--- src/rtl/serial_pkg.sv ---
// serial_pkg: shared types and defaults for the bit-serial operand feeder
package serial_pkg;
    typedef enum logic [1:0] {IDLE, SHIFT, DONE} state_t;
    localparam int WIDTH_DEF = 16;
endpackage

--- src/rtl/serial_operand_feeder_if.sv ---
// serial_operand_feeder_if: parallel operand handshake plus serial bit stream toward the adder
interface serial_operand_feeder_if import serial_pkg::*; #(parameter int WIDTH = WIDTH_DEF);
    logic             in_valid;
    logic             in_ready;
    logic [WIDTH-1:0] in_a;
    logic [WIDTH-1:0] in_b;
    logic             in_sub;
    logic             ser_ready;
    logic             ser_valid;
    logic             ser_a;
    logic             ser_b;
    logic             ser_cin;
    logic             ser_first;
    logic             ser_last;
    logic             done;
    modport master (
        output in_valid, in_a, in_b, in_sub, ser_ready,
        input  in_ready, ser_valid, ser_a, ser_b, ser_cin, ser_first, ser_last, done
    );
    modport slave (
        input  in_valid, in_a, in_b, in_sub, ser_ready,
        output in_ready, ser_valid, ser_a, ser_b, ser_cin, ser_first, ser_last, done
    );
endinterface

--- src/rtl/serial_piso.sv ---
// serial_piso: parallel-load, shift-right register exposing its lsb
module serial_piso #(parameter int WIDTH = 16) (
    input  logic             clk,
    input  logic             rst,
    input  logic             load,
    input  logic             shift,
    input  logic [WIDTH-1:0] d,
    output logic             lsb
);
    logic [WIDTH-1:0] q;
    // load wins over shift; shifting moves toward the lsb with zero fill
    always_ff @(posedge clk) begin
        if (rst) q <= '0;
        else if (load) q <= d;
        else if (shift) q <= {1'b0, q[WIDTH-1:1]};
    end
    assign lsb = q[0];
endmodule

--- src/rtl/serial_operand_feeder.sv ---
// serial_operand_feeder: streams operand pairs LSB-first to a bit-serial adder (subtract mode under SERIAL_SUB_EN)
module serial_operand_feeder import serial_pkg::*; #(
    parameter int WIDTH = WIDTH_DEF,
    parameter int CNT_W = $clog2(WIDTH)
) (
    input logic clk,
    input logic rst,
    serial_operand_feeder_if.slave bus
);
    state_t state, state_nx;
    logic [CNT_W-1:0] cnt;
    logic accept, step, first, last, sa0, sb0, sub;

    assign accept = (state == IDLE) && bus.in_valid;
    assign step   = (state == SHIFT) && bus.ser_ready;
    assign first  = cnt == '0;
    assign last   = cnt == CNT_W'(WIDTH - 1);

    serial_piso #(.WIDTH(WIDTH)) u_pa (.clk(clk), .rst(rst), .load(accept), .shift(step), .d(bus.in_a), .lsb(sa0));
    serial_piso #(.WIDTH(WIDTH)) u_pb (.clk(clk), .rst(rst), .load(accept), .shift(step), .d(bus.in_b), .lsb(sb0));

`ifdef SERIAL_SUB_EN
    // subtract flag captured with the operands and held for the whole frame
    always_ff @(posedge clk) begin
        if (rst) sub <= 1'b0;
        else if (accept) sub <= bus.in_sub;
    end
`else
    logic unused_sub;
    assign sub        = 1'b0;
    assign unused_sub = bus.in_sub;
`endif

    // bit index within the frame, restarted on every accepted pair
    always_ff @(posedge clk) begin
        if (rst || accept) cnt <= '0;
        else if (step) cnt <= cnt + 1'b1;
    end

    // state register
    always_ff @(posedge clk) begin
        if (rst) state <= IDLE;
        else state <= state_nx;
    end

    // next state and stream outputs; a stalled SHIFT simply holds
    always_comb begin
        state_nx      = state;
        bus.in_ready  = 1'b0;
        bus.ser_valid = 1'b0;
        bus.ser_a     = 1'b0;
        bus.ser_b     = 1'b0;
        bus.ser_cin   = 1'b0;
        bus.ser_first = 1'b0;
        bus.ser_last  = 1'b0;
        bus.done      = 1'b0;
        case (state)
            IDLE: begin
                bus.in_ready = 1'b1;
                if (bus.in_valid) state_nx = SHIFT;
            end
            SHIFT: begin
                bus.ser_valid = 1'b1;
                bus.ser_a     = sa0;
                bus.ser_b     = sb0 ^ sub;
                bus.ser_first = first;
                bus.ser_last  = last;
                bus.ser_cin   = sub & first;
                if (bus.ser_ready && last) state_nx = DONE;
            end
            DONE: begin
                bus.done = 1'b1;
                state_nx = IDLE;
            end
            default: state_nx = IDLE;
        endcase
    end
endmodule

--- src/flat_wrapper.sv ---
// flat-port wrapper written by rule: the top's interface ports become plain ports
module serial_operand_feeder_flat import serial_pkg::*;
#(
    parameter int WIDTH = WIDTH_DEF,
    parameter int CNT_W = $clog2(WIDTH)
)
  (clk, rst, bus_in_valid, bus_in_a, bus_in_b, bus_in_sub, bus_ser_ready, bus_in_ready, bus_ser_valid, bus_ser_a, bus_ser_b, bus_ser_cin, bus_ser_first, bus_ser_last, bus_done);
  serial_operand_feeder_if #(.WIDTH(WIDTH)) bus_i ();
  input logic clk;
  input logic rst;
  input wire logic [$bits(bus_i.in_valid)-1:0] bus_in_valid;
  input wire logic [$bits(bus_i.in_a)-1:0] bus_in_a;
  input wire logic [$bits(bus_i.in_b)-1:0] bus_in_b;
  input wire logic [$bits(bus_i.in_sub)-1:0] bus_in_sub;
  input wire logic [$bits(bus_i.ser_ready)-1:0] bus_ser_ready;
  output wire logic [$bits(bus_i.in_ready)-1:0] bus_in_ready;
  output wire logic [$bits(bus_i.ser_valid)-1:0] bus_ser_valid;
  output wire logic [$bits(bus_i.ser_a)-1:0] bus_ser_a;
  output wire logic [$bits(bus_i.ser_b)-1:0] bus_ser_b;
  output wire logic [$bits(bus_i.ser_cin)-1:0] bus_ser_cin;
  output wire logic [$bits(bus_i.ser_first)-1:0] bus_ser_first;
  output wire logic [$bits(bus_i.ser_last)-1:0] bus_ser_last;
  output wire logic [$bits(bus_i.done)-1:0] bus_done;
  assign bus_i.in_valid = bus_in_valid;
  assign bus_i.in_a = bus_in_a;
  assign bus_i.in_b = bus_in_b;
  assign bus_i.in_sub = bus_in_sub;
  assign bus_i.ser_ready = bus_ser_ready;
  assign bus_in_ready = bus_i.in_ready;
  assign bus_ser_valid = bus_i.ser_valid;
  assign bus_ser_a = bus_i.ser_a;
  assign bus_ser_b = bus_i.ser_b;
  assign bus_ser_cin = bus_i.ser_cin;
  assign bus_ser_first = bus_i.ser_first;
  assign bus_ser_last = bus_i.ser_last;
  assign bus_done = bus_i.done;
  serial_operand_feeder #(.WIDTH(WIDTH), .CNT_W(CNT_W)) u_core (.clk(clk), .rst(rst), .bus(bus_i));
endmodule
--- config.mk ---
export PLATFORM = ihp-sg13g2
export DESIGN_NAME = serial_operand_feeder_flat
export DESIGN_NICKNAME = d
export VERILOG_FILES = /design/src/rtl/serial_pkg.sv /design/src/rtl/serial_operand_feeder_if.sv /design/src/rtl/serial_piso.sv /design/src/rtl/serial_operand_feeder.sv /design/src/flat_wrapper.sv
export SDC_FILE = /design/constraint.sdc
export NUM_CORES = 1
export LEC_CHECK = 0
export ABC_AREA = 1
export BUFFER_PORTS_ARGS = -buffer_cell sg13g2_buf_1
export CAP_MARGIN = 5
export CORE_MARGIN = 30
export CORE_UTILIZATION = 49
export CTS_CLUSTER_SIZE = 6
export DETAILED_ROUTE_END_ITERATION = 7
export GPL_TIMING_DRIVEN = 0
export PLACE_DENSITY = 0.77
export SLEW_MARGIN = 10
export SYNTH_ARGS = -nofsm -noshare
export SYNTH_HDL_FRONTEND = slang
export SYNTH_HIERARCHICAL = 1
export SYNTH_SLANG_ARGS = --single-unit
--- constraint.sdc ---
create_clock -name clk -period 2 [get_ports clk]
set_input_delay 0.4 -clock clk [delete_from_list [all_inputs] [get_ports clk]]
set_output_delay 0.4 -clock clk [all_outputs]
set_load 0.02 [all_outputs]
==> results.yml, run 1 <==
status:
  outcome: "complete, no violations"
sta:
  finalCriticalPeriod_ns: 1.44
  drv_fanout: 0
  tightest_slew_ns: 0.176
  hold_viol_final: 0
  maxSlewHeadroom_pct: 93.0
  drv_slew: 0
  period_share_pct: 72.0
  tns_ns: 0
  max_freq_mhz: 694
  setup_viol: 0
  fin_skew_ns: 0.00320
  rsz0062_at_grt: "no"
  holdWs_ns: 0.306
clock_network:
  clock_latency_ns: 0.22
  cts_inserted_buffers: 9
  cts_tree: "built"
  postCtsHoldBufs: 0
  path_clk_slew_ns: 0.04
  clk_path_buf_depth: 2
  postCtsSetupBuffers: 0
  cts.repair.resized: 0
  root_buffer: "buf_4"
  cts.sinks: 38
  h-tree-depth: 3
die:
  die_w_um: 149
  core_area_um2: 7720
  rows: 23
  tapCellCount: 0
  die_area_um2: 22300
  die_y_um: 149
  ios: 45
  initial_core_util_pct: 50.7
final_layout:
  nets: 420
  area_growth_pct: 20.5
  fin_area_um2: 4720
  stdcell_count: 383
  drive_gt1_share_pct: 8.62
  antenna-diode-count: 0
  fill_cells: 456
detailed_routing:
  drc_errors: 0
  vias: 1818
  avgViaCountPerCell: 4.75
  ant_nets: 0
  wl_mm: 7.13
  dr.pass1.iters: 4
  routedWlPerCell_um: 18.6
  drtIter0Drc: 121
place:
  dpl.hpwl_mm: 5.76
  io_buffer_count: 42
  gp_congestion: 0.515
  place_area_um2: 4580
  placed_cells: 372
yosys:
  yosys-top-cells-count: "119 x nand2_1, 38 x dfrbpq_1, 28 x a21oi_1"
  ys.flop_type: "dfrbpq_1"
  synth.distinct_cells: 26
  postSynthCellCount: 281
  ys.warnings.count: 6
  synth_top_area_share_pct: 47.5
  avgSynthCellArea_um2: 13.9
  yosysMostFrequentCell: "nand2_1"
  ys_ff_latch: 38
  synthesis.area_um2: 3920
  yosysSeqAreaShare_pct: 47.5
  ys_top_cells_by_area: "dfrbpq_1 48%, nand2_1 22%, a21oi_1 6.5%"
  yosys.area.top_type: "dfrbpq_1"
worst_setup_path:
  path_depth: 10
  worstSetupEndpointType: "register"
  crit_required_ns: 2.09
  worst-path-buf-inv: 5
  cpMaxStageDelayCell: "dfrbpq_1"
  crit_type: "register to register"
  r2r_end: "u_core/u_pb/q[9]"
  worstPathArrival_ns: 1.53
  crit_family: "buffers and inverters"
  crit_fanout: 8
  critical_path.endpoint: "u_core/u_pb/q[9]"
  setup.worst_path.start: "u_core/state[1]"
  max_stage_delay_ns: 0.21
  reg2reg_from: "u_core/state[1]"
  worst-r2r-setup-slack_ns: 0.56
  start_kind: "register"
  cp_cell_sequence: "nor2_1 > nand2_1 > inv_1 > buf_8 > buf_1 > nor2_2 > buf_8 > buf_1 > nand2_1 > a21oi_1"
  reg2reg_depth: 10
pwr:
  p_per_area_nw_per_um2: 347
  swShare_pct: 17.8
  p_sw_uw: 292
  combPwrFrac_pct: 11.8
  p_clk_share_pct: 20.5
  ir_drop_uv: 2570
  intPower_uw: 1350
  p_seq_share_pct: 67.7
  p_leak_uw: 0.202
grt:
  grt_max_degree: 9
  antenna_found_initial: 0
  grt_usage_pct: 4.59
  grt_pass1_wl_mm: 11.6
  grt_overflow: 0
  grt_pass1_vias: 1937
worst_hold_path:
  worstHoldPathType: "register to register"
run:
  cap_viol_max_count: 0
power groups by stage:
stage,Clock (uW),Sequential (uW),Combinational [uW]
4_1_cts,353,1110,195
3_5_place_dp,0,1120,194
5_1_grt,379,1110,221
2_1_floorplan,0,1110,139
6_report,336,1110,193
3_3_place_gp,0,1120,182
registers in the layout (all words and copies together), names as in the netlist:
signal	cells
u_core/u_pb/q	16
u_core/u_pa/q	16
u_core/cnt	4
u_core/state	2
cell type report:
cell class	count	area, um2	share of cell area, %
flip-flops and latches	38	1860	39.4
clock buffers	9	131	2.77
repair buffers	56	406	8.61
clock inverters	2	10.9	0.231
tie cells	39	283	6.00
multi-input cells	216	1760	37.4
inverters	8	52.6	1.11
plain buffers	15	210	4.46
routing by layer:
metal,vias to the layer above,wire length (um),GRT usage (%)
Metal5,-,0,0
Metal4,0,83,0
Metal3,24,2780,6.69
Metal2,728,4270,12.3
Metal1,1066,-,-
how the worst min path moves through the flow:
stage / start / end / slack [ns] / cells after the start
detailed placement: u_core/u_pa/q[5] / u_core/u_pa/q[5] / 0.29 / 2
floorplan: u_core/u_pa/q[2] / u_core/u_pa/q[2] / 0.28 / 2
global route: u_core/u_pa/q[9] / u_core/u_pa/q[9] / 0.32 / 2
CTS: u_core/u_pa/q[5] / u_core/u_pa/q[5] / 0.31 / 2
global placement: u_core/u_pb/q[7] / u_core/u_pb/q[7] / 0.29 / 2
finish: u_core/u_pa/q[10] / u_core/u_pa/q[10] / 0.31 / 2
cells by family (layout without fill, tap and decap cells):
kind of cell | Yosys count | after routing | share of synthesized area [%]
AO/OA/AOI/OAI | 30 | 30 | 7.04
XOR/XNOR | 1 | 1 | 0.371
buffers and inverters | 23 | 90 | 6.72
flip-flops | 38 | 38 | 47.5
other | 4 | 39 | 0.741
AND/OR/NAND/NOR | 185 | 185 | 37.6
layout by cell type, fill, tap and decap left out, drive strengths merged:
cell type / instances
a21oi: 28
a22oi: 2
and2: 1
and3: 1
buf: 80
dfrbpq: 38
inv: 10
nand2: 122
nand2b: 28
nand3: 6
nor2: 13
nor2b: 12
nor3: 1
nor4: 1
tiehi: 38
tielo: 1
xor2: 1
worst reg2reg max path, stage by stage, from the launching register on:
cell and delay [ns]:
dfrbpq_1 0.21, nor2_1 0.05, nand2_1 0.05, inv_1 0.10, buf_8 0.10, buf_1 0.15
nor2_2 0.19, buf_8 0.12, buf_1 0.16, nand2_1 0.08, a21oi_1 0.09
per-stage QoR:
| stage | util (%) | worst slack (ns) | power [uW] |
|---|---|---|---|
| 5_1_grt | 61.1 | 0.391 | 1710 |
| 6_report | 61.1 | 0.559 | 1640 |
| 3_5_place_dp | 59.3 | 0.333 | 1310 |
| 4_1_cts | 61.1 | 0.523 | 1660 |
| 2_1_floorplan | - | 0.832 | 1250 |
| 3_3_place_gp | 58.0 | 0.708 | 1300 |
No activity file was read; power rests on OpenSTA's default activity.
==> run 2, diff against run 1 <==
ABC_AREA = 0   (was 1)
PLACE_DENSITY = 0.8   (was 0.77)
clock period = 1.3 ns   (was 2 ns; I/O delays follow)
==> run 2 against run 1 <==
Net effect:
- area after synthesis shrank 0.69%
- non-clock buffer count grew 1
- register-to-register slack lost 0.45 ns
- clock skew grew 0.0016 ns
- critical path type unchanged
==> results.yml, run 2 <==
detailed_routing:
  wl_metal3_mm: 2.76
  avgViaCountPerCell: 5.06
  metal2_length_mm: 4.27
  routedWlPerCell_um: 22.2
  drtIter0Drc: 111
  dr.pass1.iters: 4
  ant_nets: 0
  wl_mm: 7.13
  vias: 1625
  routed-wl-metal4_um: 94
  drc_errors: 0
sta:
  finalWorstSetupSlack_ns: 0.108
  drv_fanout: 0
  tightest_slew_ns: 0.208
  hold_viol_final: 0
  setup_viol: 0
  fin_skew_ns: 0.00477
  maxSlewHeadroom_pct: 91.7
  rsz0062_at_grt: "no"
  drv_slew: 0
  period_share_pct: 91.7
  max_freq_mhz: 839
  finalCriticalPeriod_ns: 1.19
worst_setup_path:
  worstSetupEndpointType: "register"
  crit_family: "buffers and inverters"
  crit_required_ns: 1.41
  max_stage_delay_ns: 0.20
  worstPathArrival_ns: 1.30
  crit_fanout: 8
  start_kind: "register"
  crit_type: "register to register"
  cpMaxStageDelayCell: "dfrbpq_2"
  worst-path-buf-inv: 6
  cp_cell_sequence: "nand3b_1 > buf_4 > buf_4 > inv_4 > buf_16 > buf_16 > buf_8 > mux2_1 > o21ai_1 > nor2_1"
yosys:
  yosysMostFrequentCell: "dfrbpq_1"
  avgSynthCellArea_um2: 17.8
  ys_top_cells_by_area: "dfrbpq_1 48%, mux2_1 8.4%, o21ai_1 7.7%"
  synthesis.area_um2: 3890
  yosysSeqAreaShare_pct: 47.9
  ys.flop_type: "dfrbpq_1"
  ys_ff_latch: 38
  ys.warnings.count: 6
  postSynthCellCount: 219
  yosys-top-cells-count: "38 x dfrbpq_1, 37 x nor2_1, 33 x o21ai_1"
  yosys.area.top_type: "dfrbpq_1"
  synth.distinct_cells: 26
  synth_top_area_share_pct: 47.9
final_layout:
  nets: 358
  fill_cells: 420
  final_common_cell: "buf_1"
  fin_area_um2: 4740
  area_growth_pct: 21.9
  stdcell_count: 321
  reg.largest.list: "u_core/u_pa/q x16, u_core/u_pb/q x16, u_core/cnt x4"
  drive_gt1_share_pct: 12.5
  final_core_util_pct: 61.4
  antenna-diode-count: 0
  final_cell_mix: "56 x buf_1, 38 x tiehi, 37 x nor2_1"
place:
  gp_congestion: 0.485
  placed_cells: 309
  dpl.hpwl_mm: 5.78
  pre_cts_slack_ns: -0.382
  place_area_um2: 4540
  io_buffer_count: 42
clock_network:
  h-tree-depth: 3
  postCtsHoldBufs: 0
  path_clk_slew_ns: 0.04
  clock_latency_ns: 0.22
  clk_path_buf_depth: 2
  cts.sinks: 38
  cts_tree: "built"
  root_buffer: "buf_4"
  cts_inserted_buffers: 9
die:
  tapCellCount: 0
  die_w_um: 149
  die_y_um: 149
  rows: 23
  initial_core_util_pct: 50.4
  die_area_um2: 22200
  ios: 45
  core_area_um2: 7720
pwr:
  finalPower_uw: 2550
  p_leak_uw: 0.210
  p_per_area_nw_per_um2: 538
  ir_drop_uv: 3290
status:
  outcome: "complete, no violations"
grt:
  grt_overflow: 0
  grt_pass1_vias: 1678
  grt_max_degree: 9
  antenna_found_initial: 0
  grt_usage_pct: 4.48
  grt_pass1_wl_mm: 10.9
run:
  cap_viol_max_count: 0
worst_hold_path:
  worstHoldPathType: "input pin to register"
## run 2: worst paths after layout
check	endpoint	slack (ns)	startpoint	cells after the start
min	u_core/u_pb/q[1]	0.23	rst	2
min reg2reg	u_core/state[0]	0.28	u_core/state[1]	1
max	u_core/u_pb/q[6]	0.11	u_core/state[1]	10
max reg2reg	u_core/u_pb/q[6]	0.11	u_core/state[1]	10
## run 2: area by class of cell
cell class,count,area [um2],share of cell area (%)
multi-input cells,156,1670,35.2
inverters,5,32.7,0.689
plain buffers,16,301,6.35
flip-flops and latches,38,1870,39.3
clock inverters,2,10.9,0.230
tie cells,39,283,5.97
clock buffers,9,131,2.76
repair buffers,56,446,9.41
## run 2: cells by family after synthesis
group,share of synthesized area [%]
AOI/OAI and AO/OA,9.28
muxes,14.6
DFF,47.9
other,0.746
buffers and inverters,8.44
and+or+nand+nor,18.8
xor gates and xnor gates,0.373
## run 2: power breakdown
part           total (uW)  internal [uW]  switching (uW)
Clock                 520            258             262
Sequential           1700           1680            27.4
Combinational         327            182             145
Total                2550           2120             434
## run 2: routing by layer
layer / vias up / part of all wire, % / track usage, %
Metal2: 680 / 60 / 12.4
Metal3: 17 / 39 / 6.25
Metal5: - / 0 / 0
Metal4: 0 / 1.3 / 0
Metal1: 928 / - / -
## run 2: worst register-to-register path: stages, from the launching register on
cell and delay, ns:
dfrbpq_2 0.20, nand3b_1 0.11, buf_4 0.09, buf_4 0.10
inv_4 0.05, buf_16 0.08, buf_16 0.07, buf_8 0.08
mux2_1 0.16, o21ai_1 0.10, nor2_1 0.05
## run 2: through the flow
step / setup TNS [ns] / hold WS [ns]
after floorplan: 0 / 0.273
after detailed placement: -6.77 / 0.303
after global placement: 0 / 0.291
final: 0 / 0.229
after global routing: 0 / 0.221
after CTS: 0 / 0.219
## run 2: what timing repair did
item	4_1_cts	5_1_grt
resized for setup	9	3
setup endpoints to repair	20	15
setup buffers	0	1
endpoints found under the hold margin	0	0
